[config.mk]
export PLATFORM = ihp-sg13g2
export DESIGN_NAME = mux_bist_ctrl
export DESIGN_NICKNAME = d
export VERILOG_FILES = /design/src/rtl/mux_bist_ctrl.sv
export SDC_FILE = /design/constraint.sdc
export NUM_CORES = 1
export LEC_CHECK = 0
export ABC_AREA = 0
export BUFFER_PORTS_ARGS = -buffer_cell sg13g2_buf_2
export CAP_MARGIN = 20
export CORE_AREA = 18 18 81 84
export DETAILED_ROUTE_END_ITERATION = 16
export DIE_AREA = 0 0 99 102
export GPL_TIMING_DRIVEN = 0
export SLEW_MARGIN = 15
export SYNTH_ARGS = -nofsm -noshare
export SYNTH_HDL_FRONTEND = slang
export SYNTH_SLANG_ARGS = --single-unit
[constraint.sdc]
create_clock -name clk -period 3.1 [get_ports clk]
set_input_delay 0.465 -clock clk [delete_from_list [all_inputs] [get_ports clk]]
set_output_delay 0.465 -clock clk [all_outputs]
set_load 0.01 [all_outputs]
[src/rtl/mux_bist_ctrl.sv]
// -----------------------------------------------------------------------------
// mux_bist_ctrl
//
// Self-test engine for a 3-input select cell (z = c ? b : a).
//
// The engine drives the cell's a, b and c inputs and samples its z output. It
// applies all eight {a,b,c} vectors in ascending order and checks each
// response against the golden select function. It reports an overall pass
// flag, a saturating mismatch count, and the first vector that mismatched.
//
// Each vector is held for SETTLE_CYCLES cycles (SETTLE). z is then compared
// for one cycle (CHECK). A full sweep therefore takes 8*(SETTLE_CYCLES+1)
// cycles.
//
// Parameters
//   SETTLE_CYCLES  cycles a vector is held before z is sampled (>= 1)
//   CNT_W          width of fail_count (>= 1)
//
// Ports
//   clk               in   single clock, rising edge
//   rst_n             in   synchronous active-low reset
//   start             in   launch a sweep (honoured in IDLE and DONE)
//   abort             in   cancel a running sweep
//   dut_a/dut_b/dut_c out  registered stimulus {a,b,c} = vec[2:0]
//   dut_z             in   response from the cell under test
//   busy              out  sweep in progress
//   done              out  sweep finished; held until the next start
//   pass              out  done with no mismatches
//   fail_count        out  number of mismatching vectors, saturating
//   first_fail_vec    out  {a,b,c} of the first mismatch
//   first_fail_valid  out  first_fail_vec holds a captured vector
// -----------------------------------------------------------------------------
module mux_bist_ctrl #(
    parameter int SETTLE_CYCLES = 1,
    parameter int CNT_W         = 4
) (
    input  logic             clk,
    input  logic             rst_n,
    input  logic             start,
    input  logic             abort,
    output logic             dut_a,
    output logic             dut_b,
    output logic             dut_c,
    input  logic             dut_z,
    output logic             busy,
    output logic             done,
    output logic             pass,
    output logic [CNT_W-1:0] fail_count,
    output logic [2:0]       first_fail_vec,
    output logic             first_fail_valid
);

    // The settle counter must be at least 1 bit wide, even when SETTLE_CYCLES == 1.
    localparam int SC_W = (SETTLE_CYCLES > 1) ? $clog2(SETTLE_CYCLES) : 1;
    localparam logic [SC_W-1:0]  SETTLE_LOAD = SC_W'(SETTLE_CYCLES - 1);
    localparam logic [CNT_W-1:0] CNT_MAX     = {CNT_W{1'b1}};

    typedef enum logic [1:0] {
        IDLE   = 2'd0,
        SETTLE = 2'd1,
        CHECK  = 2'd2,
        DONE   = 2'd3
    } state_t;

    state_t           state_q, state_d;
    logic [2:0]       vec_q, vec_d;
    logic [SC_W-1:0]  cnt_q, cnt_d;
    logic [CNT_W-1:0] fail_count_q, fail_count_d;
    logic [2:0]       ffv_q, ffv_d;
    logic             ffvalid_q, ffvalid_d;

    logic exp_z;
    logic mismatch;

    // Golden select function, evaluated on the vector currently driven.
    assign exp_z = vec_q[0] ? vec_q[1] : vec_q[2];

    // The case inequality makes an X or Z on dut_z count as a mismatch.
    // Synthesis treats it as a plain inequality, and a real net is never X.
    assign mismatch = (dut_z !== exp_z);

    // ------------------------------------------------------------------------
    // Next-state and next-result logic
    // ------------------------------------------------------------------------
    always_comb begin
        // NOTE: every variable assigned here receives a default first, so no path
        // leaves a value unassigned and no latch is inferred.
        state_d      = state_q;
        vec_d        = vec_q;
        cnt_d        = cnt_q;
        fail_count_d = fail_count_q;
        ffv_d        = ffv_q;
        ffvalid_d    = ffvalid_q;

        unique case (state_q)
            IDLE, DONE: begin
                // A new start clears the previous results and restarts at vector 0.
                // In these states abort is ignored, so start wins when both are high.
                if (start) begin
                    state_d      = SETTLE;
                    vec_d        = 3'd0;
                    cnt_d        = SETTLE_LOAD;
                    fail_count_d = '0;
                    ffv_d        = 3'd0;
                    ffvalid_d    = 1'b0;
                end
            end

            SETTLE: begin
                if (abort) begin
                    state_d = IDLE;
                end else if (cnt_q == '0) begin
                    state_d = CHECK;
                end else begin
                    cnt_d = cnt_q - 1'b1;
                end
            end

            CHECK: begin
                // An abort in this cycle discards the comparison result.
                if (abort) begin
                    state_d = IDLE;
                end else begin
                    if (mismatch) begin
                        if (fail_count_q != CNT_MAX) begin
                            fail_count_d = fail_count_q + 1'b1;
                        end
                        if (!ffvalid_q) begin
                            ffv_d     = vec_q;
                            ffvalid_d = 1'b1;
                        end
                    end
                    // After the last vector, the stimulus keeps driving 3'b111.
                    if (vec_q == 3'd7) begin
                        state_d = DONE;
                    end else begin
                        vec_d   = vec_q + 3'd1;
                        cnt_d   = SETTLE_LOAD;
                        state_d = SETTLE;
                    end
                end
            end

            default: begin
                state_d = IDLE;
            end
        endcase
    end

    // ------------------------------------------------------------------------
    // State and result registers
    // ------------------------------------------------------------------------
    always_ff @(posedge clk) begin
        // NOTE: sequential state uses non-blocking assignments only. Every
        // register then samples the values from before the edge, whatever
        // order the statements appear in.
        if (!rst_n) begin
            state_q      <= IDLE;
            vec_q        <= 3'd0;
            cnt_q        <= '0;
            fail_count_q <= '0;
            ffv_q        <= 3'd0;
            ffvalid_q    <= 1'b0;
        end else begin
            state_q      <= state_d;
            vec_q        <= vec_d;
            cnt_q        <= cnt_d;
            fail_count_q <= fail_count_d;
            ffv_q        <= ffv_d;
            ffvalid_q    <= ffvalid_d;
        end
    end

    // ------------------------------------------------------------------------
    // Outputs
    // ------------------------------------------------------------------------
    // The stimulus comes straight from the vector register, so it is glitch-free.
    // It keeps its value through an abort.
    assign dut_a = vec_q[2];
    assign dut_b = vec_q[1];
    assign dut_c = vec_q[0];

    assign busy             = (state_q == SETTLE) || (state_q == CHECK);
    assign done             = (state_q == DONE);
    assign pass             = done && (fail_count_q == '0);
    assign fail_count       = fail_count_q;
    assign first_fail_vec   = ffv_q;
    assign first_fail_valid = ffvalid_q;

endmodule

==> results of run 1 <==
[state kept, by name (all words and copies together), names as in the netlist]
register          flops
first_fail_vec        3
state_q               2
fail_count            4
vec_q                 3
first_fail_valid      1
[area by class of cell]
| class | instances | area (µm²) |
|---|---|---|
| tie | 13 | 94.3 |
| multi-input combinational | 67 | 630 |
| clock buffer | 3 | 27.2 |
| buffer | 2 | 16.3 |
| sequential | 13 | 637 |
| clock inverter | 1 | 5.44 |
| fill | 264 | 2400 |
| timing repair buffer | 18 | 161 |
| inverter | 7 | 38.1 |
[cells in the final DEF, fill, tap and decap left out]
cell type / n
buf_1: 2
buf_2: 21
a221oi_1: 1
o21ai_1: 12
a22oi_1: 3
nand2b_1: 1
nand2_1: 11
mux2_1: 1
nor3_1: 1
or3_1: 1
a21oi_1: 8
nand3b_1: 4
nor2b_1: 1
and2_1: 6
xor2_1: 2
dfrbpq_1: 13
a21o_1: 1
nand3_1: 2
tiehi: 13
nand4_1: 2
inv_1: 8
nor4_1: 1
nor2_1: 9
[metrics by stage]
step                      hold slack (ns)  total power [W]  cell area (µm²)  util (%)  cells
after floorplan                     0.297         0.000260             1420         -    102
after global placement              0.287         0.000271             1570      39.1    119
after detailed placement            0.294         0.000272             1580      39.3    120
after CTS                           0.316         0.000326             1610      40.1    124
after global routing                0.343         0.000339             1610      40.1    124
final                               0.310         0.000324             1610      40.1    124
[kinds of logic (layout without fill, tap and decap cells)]
logic type / count (synthesis) / count (layout) / share of synthesized area, %
XOR/XNOR: 2 / 2 / 2.19
other: 1 / 13 / 0.546
buffers and inverters: 9 / 31 / 4.10
AND/OR/NAND/NOR: 39 / 39 / 25.7
AO/OA/AOI/OAI: 25 / 25 / 18.2
multiplexers: 1 / 1 / 1.37
flip-flops: 13 / 13 / 48.0
[worst max-delay path, stage by stage, from the launching register on]
cell and delay, ns:
dfrbpq_1 0.30, mux2_1 0.21, xor2_1 0.22, nand3_1 0.28
or3_1 0.20, o21ai_1 0.04
[routing by layer]
layer | vias up | routed length, µm
Metal5 | - | 0
Metal4 | 0 | 129
Metal3 | 25 | 1120
Metal2 | 319 | 1390
Metal1 | 373 | -
[power by group through the flow]
stage          registers, W  clock network, W  logic [W]
3_5_place_dp       0.000242                 0  0.0000295
2_1_floorplan      0.000242                 0  0.0000180
5_1_grt            0.000236         0.0000695  0.0000334
4_1_cts            0.000236         0.0000597  0.0000297
6_report           0.000237         0.0000576  0.0000298
3_3_place_gp       0.000242                 0  0.0000288
[worst max-delay path by stage]
stage,from,endpoint,slack (ns),cells past startpoint
final,vec_q[0]$_SDFFE_PN0P_,fail_count[2]$_SDFFE_PN0P_,1.74,5
after global routing,vec_q[0]$_SDFFE_PN0P_,fail_count[2]$_SDFFE_PN0P_,1.60,5
after CTS,vec_q[0]$_SDFFE_PN0P_,fail_count[2]$_SDFFE_PN0P_,1.74,5
after detailed placement,dut_z,fail_count[2]$_SDFFE_PN0P_,1.71,5
after global placement,dut_z,fail_count[2]$_SDFFE_PN0P_,1.72,5
after floorplan,dut_z,fail_count[2]$_SDFFE_PN0P_,1.94,4
==> qor.yml, run 1 <==
clock_network:
  clk_latency_ns: 0.18
  cts_tree: "done"
  clockBufferDepth: 2
  cts.htree.levels: 1
  path_clk_slew_ns: 0.08
  cts_inserted_buffers: 3
  hold_buffers: 0
  clock_sinks: 13
  cts_setup_buffers: 0
  post_cts_resized: 0
  cts_root_buf: "buf_2"
timing:
  skew_ns: 0.00810
  min_period_ns: 1.36
  setup_slack_ns: 1.74
  worst_pin_slew_ns: 0.305
  rsz0062_at_grt: "no"
  hold_viol: 0
  drv_fanout: 0
  drv_slew: 0
  finalSetupViolCount: 0
  fmax_mhz: 733
  finalSetupTns_ns: 0
  fin_crit_sh_pct: 44.0
  slew_headroom_pct: 87.8
cells_and_area:
  fin_nets: 130
  final_layout_size_suffix_gt1_share_pct: 16.9
  synthToLayoutAreaGrowth_pct: 21.2
  diodes: 0
worst_hold_path:
  hold_depth: 2
  min_to: "first_fail_vec[1]$_SDFFE_PN0P_"
  hp-class: "flip-flop to flip-flop"
  hp-start: "first_fail_vec[1]$_SDFFE_PN0P_"
power_and_ir_drop:
  clockPowerShare_pct: 17.8
  p_switching_w: 0.0000606
  switching_share_pct: 18.7
  power.leakage_nw: 154
  p_comb_share_pct: 9.2
  power_density_nw_per_um2: 201
  sequentialPowerShare_pct: 73.0
  irDropWorstVdd_mv: 1.77
  internal_power_w: 0.000263
routing:
  routedWlPerCell_um: 21.2
  vias_per_cell: 5.78
  drc: 0
  ant_nets: 0
  dr_total_vias: 717
  firstDrtPassIters: 4
  first_iter_violations: 76
  wirelength_mm: 2.63
global_routing:
  grtUsagemetal4_pct: 0
  antenna_found_initial: 0
  use_metal3_pct: 5.46
  use_metal2_pct: 10.4
  grt_busiest_layer: "Metal2"
  grt_pass1_wl_mm: 4.15
  first_global_vias: 676
  grt_overflow_total: 0
  grt_max_degree: 9
  globalRouteTotalUtil_pct: 3.84
run:
  maxCapViolCount: 0
placement:
  pre_cts_ws_ns: 1.71
  gp_congestion: 0.470
  hpwlAfterDp_mm: 2.03
  port_buffers: 17
die:
  dieHeight_um: 102
  core_um2: 4010
  die_w_um: 99
  nWellTaps: 0
  die_area_um2: 10100
  rows: 17
  start_util_pct: 33.1
  ios: 19
synthesis:
  synth_area_um2: 1330
  syn_inst: 90
  ys.warnings.count: 1
  yosysSeqAreaShare_pct: 48.0
  yosysMostFrequentCell: "dfrbpq_1"
  yosys-top-cells-area: "dfrbpq_1, o21ai_1, nand2_1, a21oi_1, nor2_1"
  ys_ff_latch: 13
  postSynthAreaPerCell_um2: 14.8
  synth_common_cells: "dfrbpq_1, o21ai_1, nand2_1"
  yosysUniqueCellTypes: 23
  yosys.area.top_type: "dfrbpq_1"
  yosysTopAreaCellShare_pct: 48.0
  synth_ff_type: "dfrbpq_1"
critical_path:
  cp.required_ns: 3.15
  reg2regPathDepth: 5
  crit_fanout: 8
  regToRegSetupSlack_ns: 1.74
  end_kind: "flip-flop"
  worstSetupPathType: "flip-flop to flip-flop"
  worst_r2r_endpoint: "fail_count[2]$_SDFFE_PN0P_"
  r2r-start: "vec_q[0]$_SDFFE_PN0P_"
  cp.arrival_ns: 1.42
  start_kind: "flip-flop"
outcome:
  status: "finished, final reports clean"
No activity file was read; power rests on OpenSTA's default activity.
==> inputs of run 2 (changes only) <==
--- a/config.mk
+++ b/config.mk
@@ -5,7 +5,7 @@
 export SDC_FILE = /design/constraint.sdc
 export NUM_CORES = 1
 export LEC_CHECK = 0
-export ABC_AREA = 0
+export ABC_AREA = 1
 export BUFFER_PORTS_ARGS = -buffer_cell sg13g2_buf_2
 export CAP_MARGIN = 20
 export CORE_AREA = 18 18 81 84
==> constraint.sdc (replaced) <==
create_clock -name clk -period 1.4 [get_ports clk]
set_input_delay 0.21 -clock clk [delete_from_list [all_inputs] [get_ports clk]]
set_output_delay 0.21 -clock clk [all_outputs]
set_load 0.01 [all_outputs]
==> qor.yml, run 2 <==
synthesis:
  yosys.area.top_type: "dfrbpq_1"
  yosysSeqAreaShare_pct: 46.6  # -1.3 points
  yosysUniqueCellTypes: 19  # -17%
  yosysTopAreaCellShare_pct: 46.6  # -1.3 points
  yosys-top-cells-area: "dfrbpq_1, nand2_1, a21oi_1, nor2_1, inv_1"
  synth_area_um2: 1370  # +2.9%
  synth_common_cells: "nand2_1, dfrbpq_1, a21oi_1, inv_1, nor2_1"
  syn_inst: 102  # +13%
  synth_ff_type: "dfrbpq_1"
  yosysMostFrequentCell: "nand2_1"
  ys.warnings.count: 1  # unchanged
  ys_ff_latch: 13  # unchanged
  postSynthAreaPerCell_um2: 13.4  # -9.2%
cells_and_area:
  final_cell_count_no_fill: 138  # +11%
  final_layout_size_suffix_gt1_share_pct: 20.3  # +3.4 points
  largest_reg_flops: 4  # unchanged
  fin_nets: 144  # +11%
  multi_input_area_um2: 595  # -5.5%
  diodes: 0  # unchanged
  final_common_cell: "nand2_1"
  fill_cells: 276  # +4.5%
  seq_area_um2: 637  # unchanged
  synthToLayoutAreaGrowth_pct: 21.9
  final_cell_mix: "nand2_1, buf_2, inv_1, dfrbpq_1, tiehi"
global_routing:
  grt_pass1_wl_mm: 4.28  # +2.9%
  grt_overflow_total: 0  # unchanged
  antenna_found_initial: 0  # unchanged
  first_global_vias: 753  # +11%
  globalRouteTotalUtil_pct: 3.80  # -0.042 points
  grt_max_degree: 9  # unchanged
worst_hold_path:
  hp-class: "input pin to flip-flop"
  hold_depth: 3  # +1
die:
  rows: 17  # unchanged
  start_util_pct: 34.1  # +0.95 points
  dieHeight_um: 102  # unchanged
  nWellTaps: 0  # unchanged
  die_area_um2: 10100  # unchanged
  core_um2: 4010  # unchanged
  die_w_um: 99  # unchanged
  ios: 19  # unchanged
critical_path:
  cp.arrival_ns: 1.30  # -0.12 ns
  cp.required_ns: 1.47  # -1.68 ns
  crit_buf_inv: 5  # +5
  cp_common_cell: "buf_2"
  crit_fanout: 8  # unchanged
  crit_cells: 11  # +6
  cpPeakStageDelay_ns: 0.24  # -0.06 ns
  end_kind: "flip-flop"
  reg2regPathDepth: 11  # +6
  path_cells: "inv_4 -> nor2_2 -> buf_8 -> buf_2 -> nand2b_1 -> nand2_1 -> buf_2 -> buf_2 -> nand4_1 -> nand2_1 -> nor2_1"
  start_kind: "flip-flop"
  critPathSlowestCell: "dfrbpq_1"
  worstSetupPathType: "flip-flop to flip-flop"
  path_delay_family: "buffers and inverters"
timing:
  fin_crit_sh_pct: 88.4  # +44 points
  drv_slew: 0  # unchanged
  min_period_ns: 1.24  # -0.128 ns
  worst_pin_slew_ns: 0.261  # -0.0439 ns
  fmax_mhz: 808  # +10%
  slew_headroom_pct: 89.6  # +1.8 points
  finalSetupTns_ns: 0  # unchanged
  drv_fanout: 0  # unchanged
  finalSetupViolCount: 0  # unchanged
  skew_ns: 0.00740  # -0.000703 ns
  rsz0062_at_grt: "no"
  hold_viol: 0  # unchanged
routing:
  dr_total_vias: 693  # -3.3%
  drc: 0  # unchanged
  wirelength_mm: 2.40  # -8.9%
  routedWlPerCell_um: 17.4  # -18%
  ant_nets: 0  # unchanged
  firstDrtPassIters: 4  # unchanged
  vias_per_cell: 5.02  # -13%
  first_iter_violations: 66  # -13%
clock_network:
  cts_root_buf: "buf_2"
  cts_tree: "done"
  hold_buffers: 0  # unchanged
  path_clk_slew_ns: 0.08  # about the same
  clock_sinks: 13  # unchanged
  cts_inserted_buffers: 3  # unchanged
  clk_latency_ns: 0.18  # about the same
  cts.htree.levels: 1  # unchanged
  clockBufferDepth: 2  # unchanged
outcome:
  status: "finished, final reports clean"
run:
  maxCapViolCount: 0  # unchanged
placement:
  dp_cells: 134  # +12%
  gp_congestion: 0.470  # about the same
  hpwlAfterDp_mm: 1.99  # -1.8%
  port_buffers: 17  # unchanged
power_and_ir_drop:
  power.leakage_nw: 147  # -4.5%
  irDropWorstVdd_mv: 2.45  # +38%
  finalPower_w: 0.000735  # +130%
  power_density_nw_per_um2: 441  # +120%
## run 2: final timing paths
kind	start	end	slack, ns
setup / recovery	state_q[1]$_SDFFE_PN0P_	first_fail_vec[2]$_SDFFE_PN0P_	0.16
hold / removal	rst_n	first_fail_vec[1]$_SDFFE_PN0P_	0.20
setup reg to reg	state_q[1]$_SDFFE_PN0P_	first_fail_vec[2]$_SDFFE_PN0P_	0.16
hold reg to reg	first_fail_vec[0]$_SDFFE_PN0P_	first_fail_vec[0]$_SDFFE_PN0P_	0.30
## run 2: power by group
group | total, W | switching [W] | internal [W]
clock | 0.000123 | 0.0000779 | 0.0000454
combinational | 0.0000839 | 0.0000485 | 0.0000354
sequential | 0.000528 | 0.00000866 | 0.000519
total | 0.000735 | 0.000135 | 0.000600
## run 2: routing by layer
layer / track usage (%) / wire length (µm) / part of all wire (%) / vias to the layer above
Metal5: 0 / 0 / 0 / -
Metal2: 9.87 / 1330 / 55 / 284
Metal3: 5.72 / 1010 / 42 / 17
Metal1: - / - / - / 392
Metal4: 0 / 57 / 2.4 / 0
## run 2: cell type report
class                      instances  share of cell area [%]
sequential                        13                    38.2
multi-input combinational         71                    35.7
timing repair buffer              20                    10.8
tie                               13                    5.66
inverter                          14                    5.23
buffer                             3                    2.40
clock buffer                       3                    1.63
clock inverter                     1                   0.327
## run 2: kinds of logic after synthesis
| kind of cell | count (synthesis) | synth area share [%] |
|---|---|---|
| simple gates | 57 | 34.3 |
| buf+inv | 17 | 9.30 |
| compound gates | 14 | 9.30 |
| flops | 13 | 46.6 |
| other cells | 1 | 0.531 |
## run 2: what timing repair did
item                       CTS  global route
gates resized for setup      0             2
setup endpoints to repair    0             9
setup buffers                0             0
## run 2: tightest hold or removal path, stage by stage
cell and delay [ns]:
buf_1 0.06, nand2_1 0.04, nor2_1 0.03
## run 2: per-stage QoR
step	util, %	hold slack (ns)	setup WS, ns	cell area, µm²
after floorplan	-	0.291	0.465	1450
after global placement	40.1	0.278	0.363	1610
after detailed placement	40.6	0.279	0.0612	1630
after CTS	41.4	0.188	0.0294	1660
after global routing	41.5	0.194	0.0149	1670
final	41.5	0.199	0.163	1670
==> inputs of run 3 (changes only) <==
--- a/config.mk
+++ b/config.mk
@@ -12,6 +12,7 @@
 export DETAILED_ROUTE_END_ITERATION = 16
 export DIE_AREA = 0 0 99 102
 export GPL_TIMING_DRIVEN = 0
+export PLACE_DENSITY = 0.67
 export SLEW_MARGIN = 15
 export SYNTH_ARGS = -nofsm -noshare
 export SYNTH_HDL_FRONTEND = slang
==> qor.yml, run 3 (synthesis results as in run 2) <==
timing:
  drv_fanout: 0  # unchanged
  fin_crit_sh_pct: 90.1  # +1.7 points
  rsz0062_at_grt: "no"
  hold_viol: 0  # unchanged
  fmax_mhz: 793  # -1.9%
  finalSetupViolCount: 0  # unchanged
  slew_headroom_pct: 87.8  # -1.8 points
  min_period_ns: 1.26  # +0.0244 ns
  hold_slack_ns: 0.189  # -0.00940 ns
  finalSetupTns_ns: 0  # unchanged
  skew_ns: 0.00711  # -0.000282 ns
  drv_slew: 0  # unchanged
  worst_pin_slew_ns: 0.306  # +0.0447 ns
critical_path:
  cp_common_cell: "nor2_1"
  cp.arrival_ns: 1.33  # +0.03 ns
  worstSetupPathType: "flip-flop to flip-flop"
  crit_buf_inv: 3  # -2
  regToRegSetupSlack_ns: 0.14  # -0.02 ns
  start_kind: "flip-flop"
  critPathSlowestCell: "nand3_1"
  cpPeakStageDelay_ns: 0.29  # +0.05 ns
  end_kind: "flip-flop"
  cp.required_ns: 1.47  # about the same
  path_cells: "inv_4 -> nor2_2 -> buf_8 -> buf_2 -> nand3_1 -> nand2_2 -> nor2b_1 -> nor2_1 -> nor2_1"
  crit_fanout: 8  # unchanged
  path_delay_family: "simple AND/OR/NAND/NOR gates"
routing:
  routedWlPerCell_um: 18.9  # +8.8%
  ant_nets: 0  # unchanged
  wirelength_mm: 2.61  # +8.8%
  route.metal3.wl_mm: 1.08  # +6.3%
  dr_total_vias: 705  # +1.7%
  first_iter_violations: 46  # -30%
  wl_metal2_mm: 1.43  # +7.9%
  vias_per_cell: 5.11  # +1.7%
  drc: 0  # unchanged
  firstDrtPassIters: 4  # unchanged
  wl_metal4_um: 99  # +74%
placement:
  placed_area_um2: 1630  # unchanged
  hpwlAfterDp_mm: 2.13  # +6.7%
  port_buffers: 17  # unchanged
  gp_congestion: 0.455  # -3.2%
global_routing:
  grt_overflow_total: 0  # unchanged
  globalRouteTotalUtil_pct: 3.86  # +0.063 points
  first_global_vias: 724  # -3.9%
  grt_max_degree: 9  # unchanged
  grt_pass1_wl_mm: 4.26  # -0.49%
  antenna_found_initial: 0  # unchanged
power_and_ir_drop:
  irDropWorstVdd_mv: 2.29  # -6.4%
  power.leakage_nw: 149  # +0.81%
  finalPower_w: 0.000739  # +0.51%
  power_density_nw_per_um2: 444  # +0.51%
clock_network:
  cts_tree: "done"
  clockBufferDepth: 2  # unchanged
  path_clk_slew_ns: 0.08  # about the same
  cts_inserted_buffers: 3  # unchanged
  clk_latency_ns: 0.18  # about the same
  clock_sinks: 13  # unchanged
  cts_root_buf: "buf_2"
  cts.htree.levels: 1  # unchanged
cells_and_area:
  largest_reg_flops: 4  # unchanged
  final_layout_size_suffix_gt1_share_pct: 20.3  # unchanged
  final_cell_mix: "nand2_1, buf_2, inv_1, dfrbpq_1, tiehi"
  final_common_cell: "nand2_1"
  synthToLayoutAreaGrowth_pct: 21.9  # unchanged
  fin_area_um2: 1670  # unchanged
  fin_nets: 144  # unchanged
  diodes: 0  # unchanged
  finish.utilization_pct: 41.5  # unchanged
die:
  start_util_pct: 34.1  # unchanged
  ios: 19  # unchanged
  rows: 17  # unchanged
  nWellTaps: 0  # unchanged
  die_area_um2: 10100  # unchanged
  core_um2: 4010  # unchanged
  dieHeight_um: 102  # unchanged
  die_w_um: 99  # unchanged
outcome:
  status: "finished, final reports clean"
worst_hold_path:
  hp-class: "input pin to flip-flop"
run:
  maxCapViolCount: 0  # unchanged
[run 3: final timing paths]
check / from / end / depth (start not counted)
setup / recovery: state_q[1]$_SDFFE_PN0P_ / fail_count[1]$_SDFFE_PN0P_ / 9
hold / removal: rst_n / first_fail_vec[1]$_SDFFE_PN0P_ / 3
setup reg to reg: state_q[1]$_SDFFE_PN0P_ / fail_count[1]$_SDFFE_PN0P_ / 9
hold reg to reg: first_fail_vec[0]$_SDFFE_PN0P_ / first_fail_vec[0]$_SDFFE_PN0P_ / 2
[run 3: area by class of cell]
type / count / area, µm²
flip-flops and latches: 13 / 637
multi-input cells: 71 / 595
repair buffers: 20 / 180
tie cells: 13 / 94.3
fillers: 274 / 2340
clock inverters: 1 / 5.44
plain buffers: 3 / 39.9
clock buffers: 3 / 27.2
inverters: 14 / 87.1
[run 3: worst min-delay path, delay by kind of cell]
family | cells | cell delay (ns)
buffers and inverters | 1 | 0.06
AND/OR/NAND/NOR | 2 | 0.07
[run 3: timing repair]
| item | CTS | global route |
|---|---|---|
| setup endpoints to repair | 0 | 8 |
| setup buffers | 0 | 0 |
| gates resized for setup | 0 | 2 |
| hold buffers | 0 | 0 |
[run 3: metrics by stage]
stage / setup slack (ns) / std cells
final: 0.139 / 138
after global routing: 0.0353 / 138
after CTS: 0.0291 / 138
after detailed placement: 0.0669 / 134
after global placement: 0.363 / 131
after floorplan: 0.465 / 114
[run 3: report_power, final]
group	switching, W	total, W	internal (W)
clock	0.0000796	0.000125	0.0000454
sequential	0.00000923	0.000528	0.000519
combinational	0.0000502	0.0000856	0.0000354
total	0.000139	0.000739	0.000600
[run 3: metal layers]
metal	share of wire (%)	GRT usage, %	vias up
Metal5	0	0	-
Metal2	55	10.2	296
Metal4	3.8	0	0
Metal1	-	-	392
Metal3	41	5.65	17
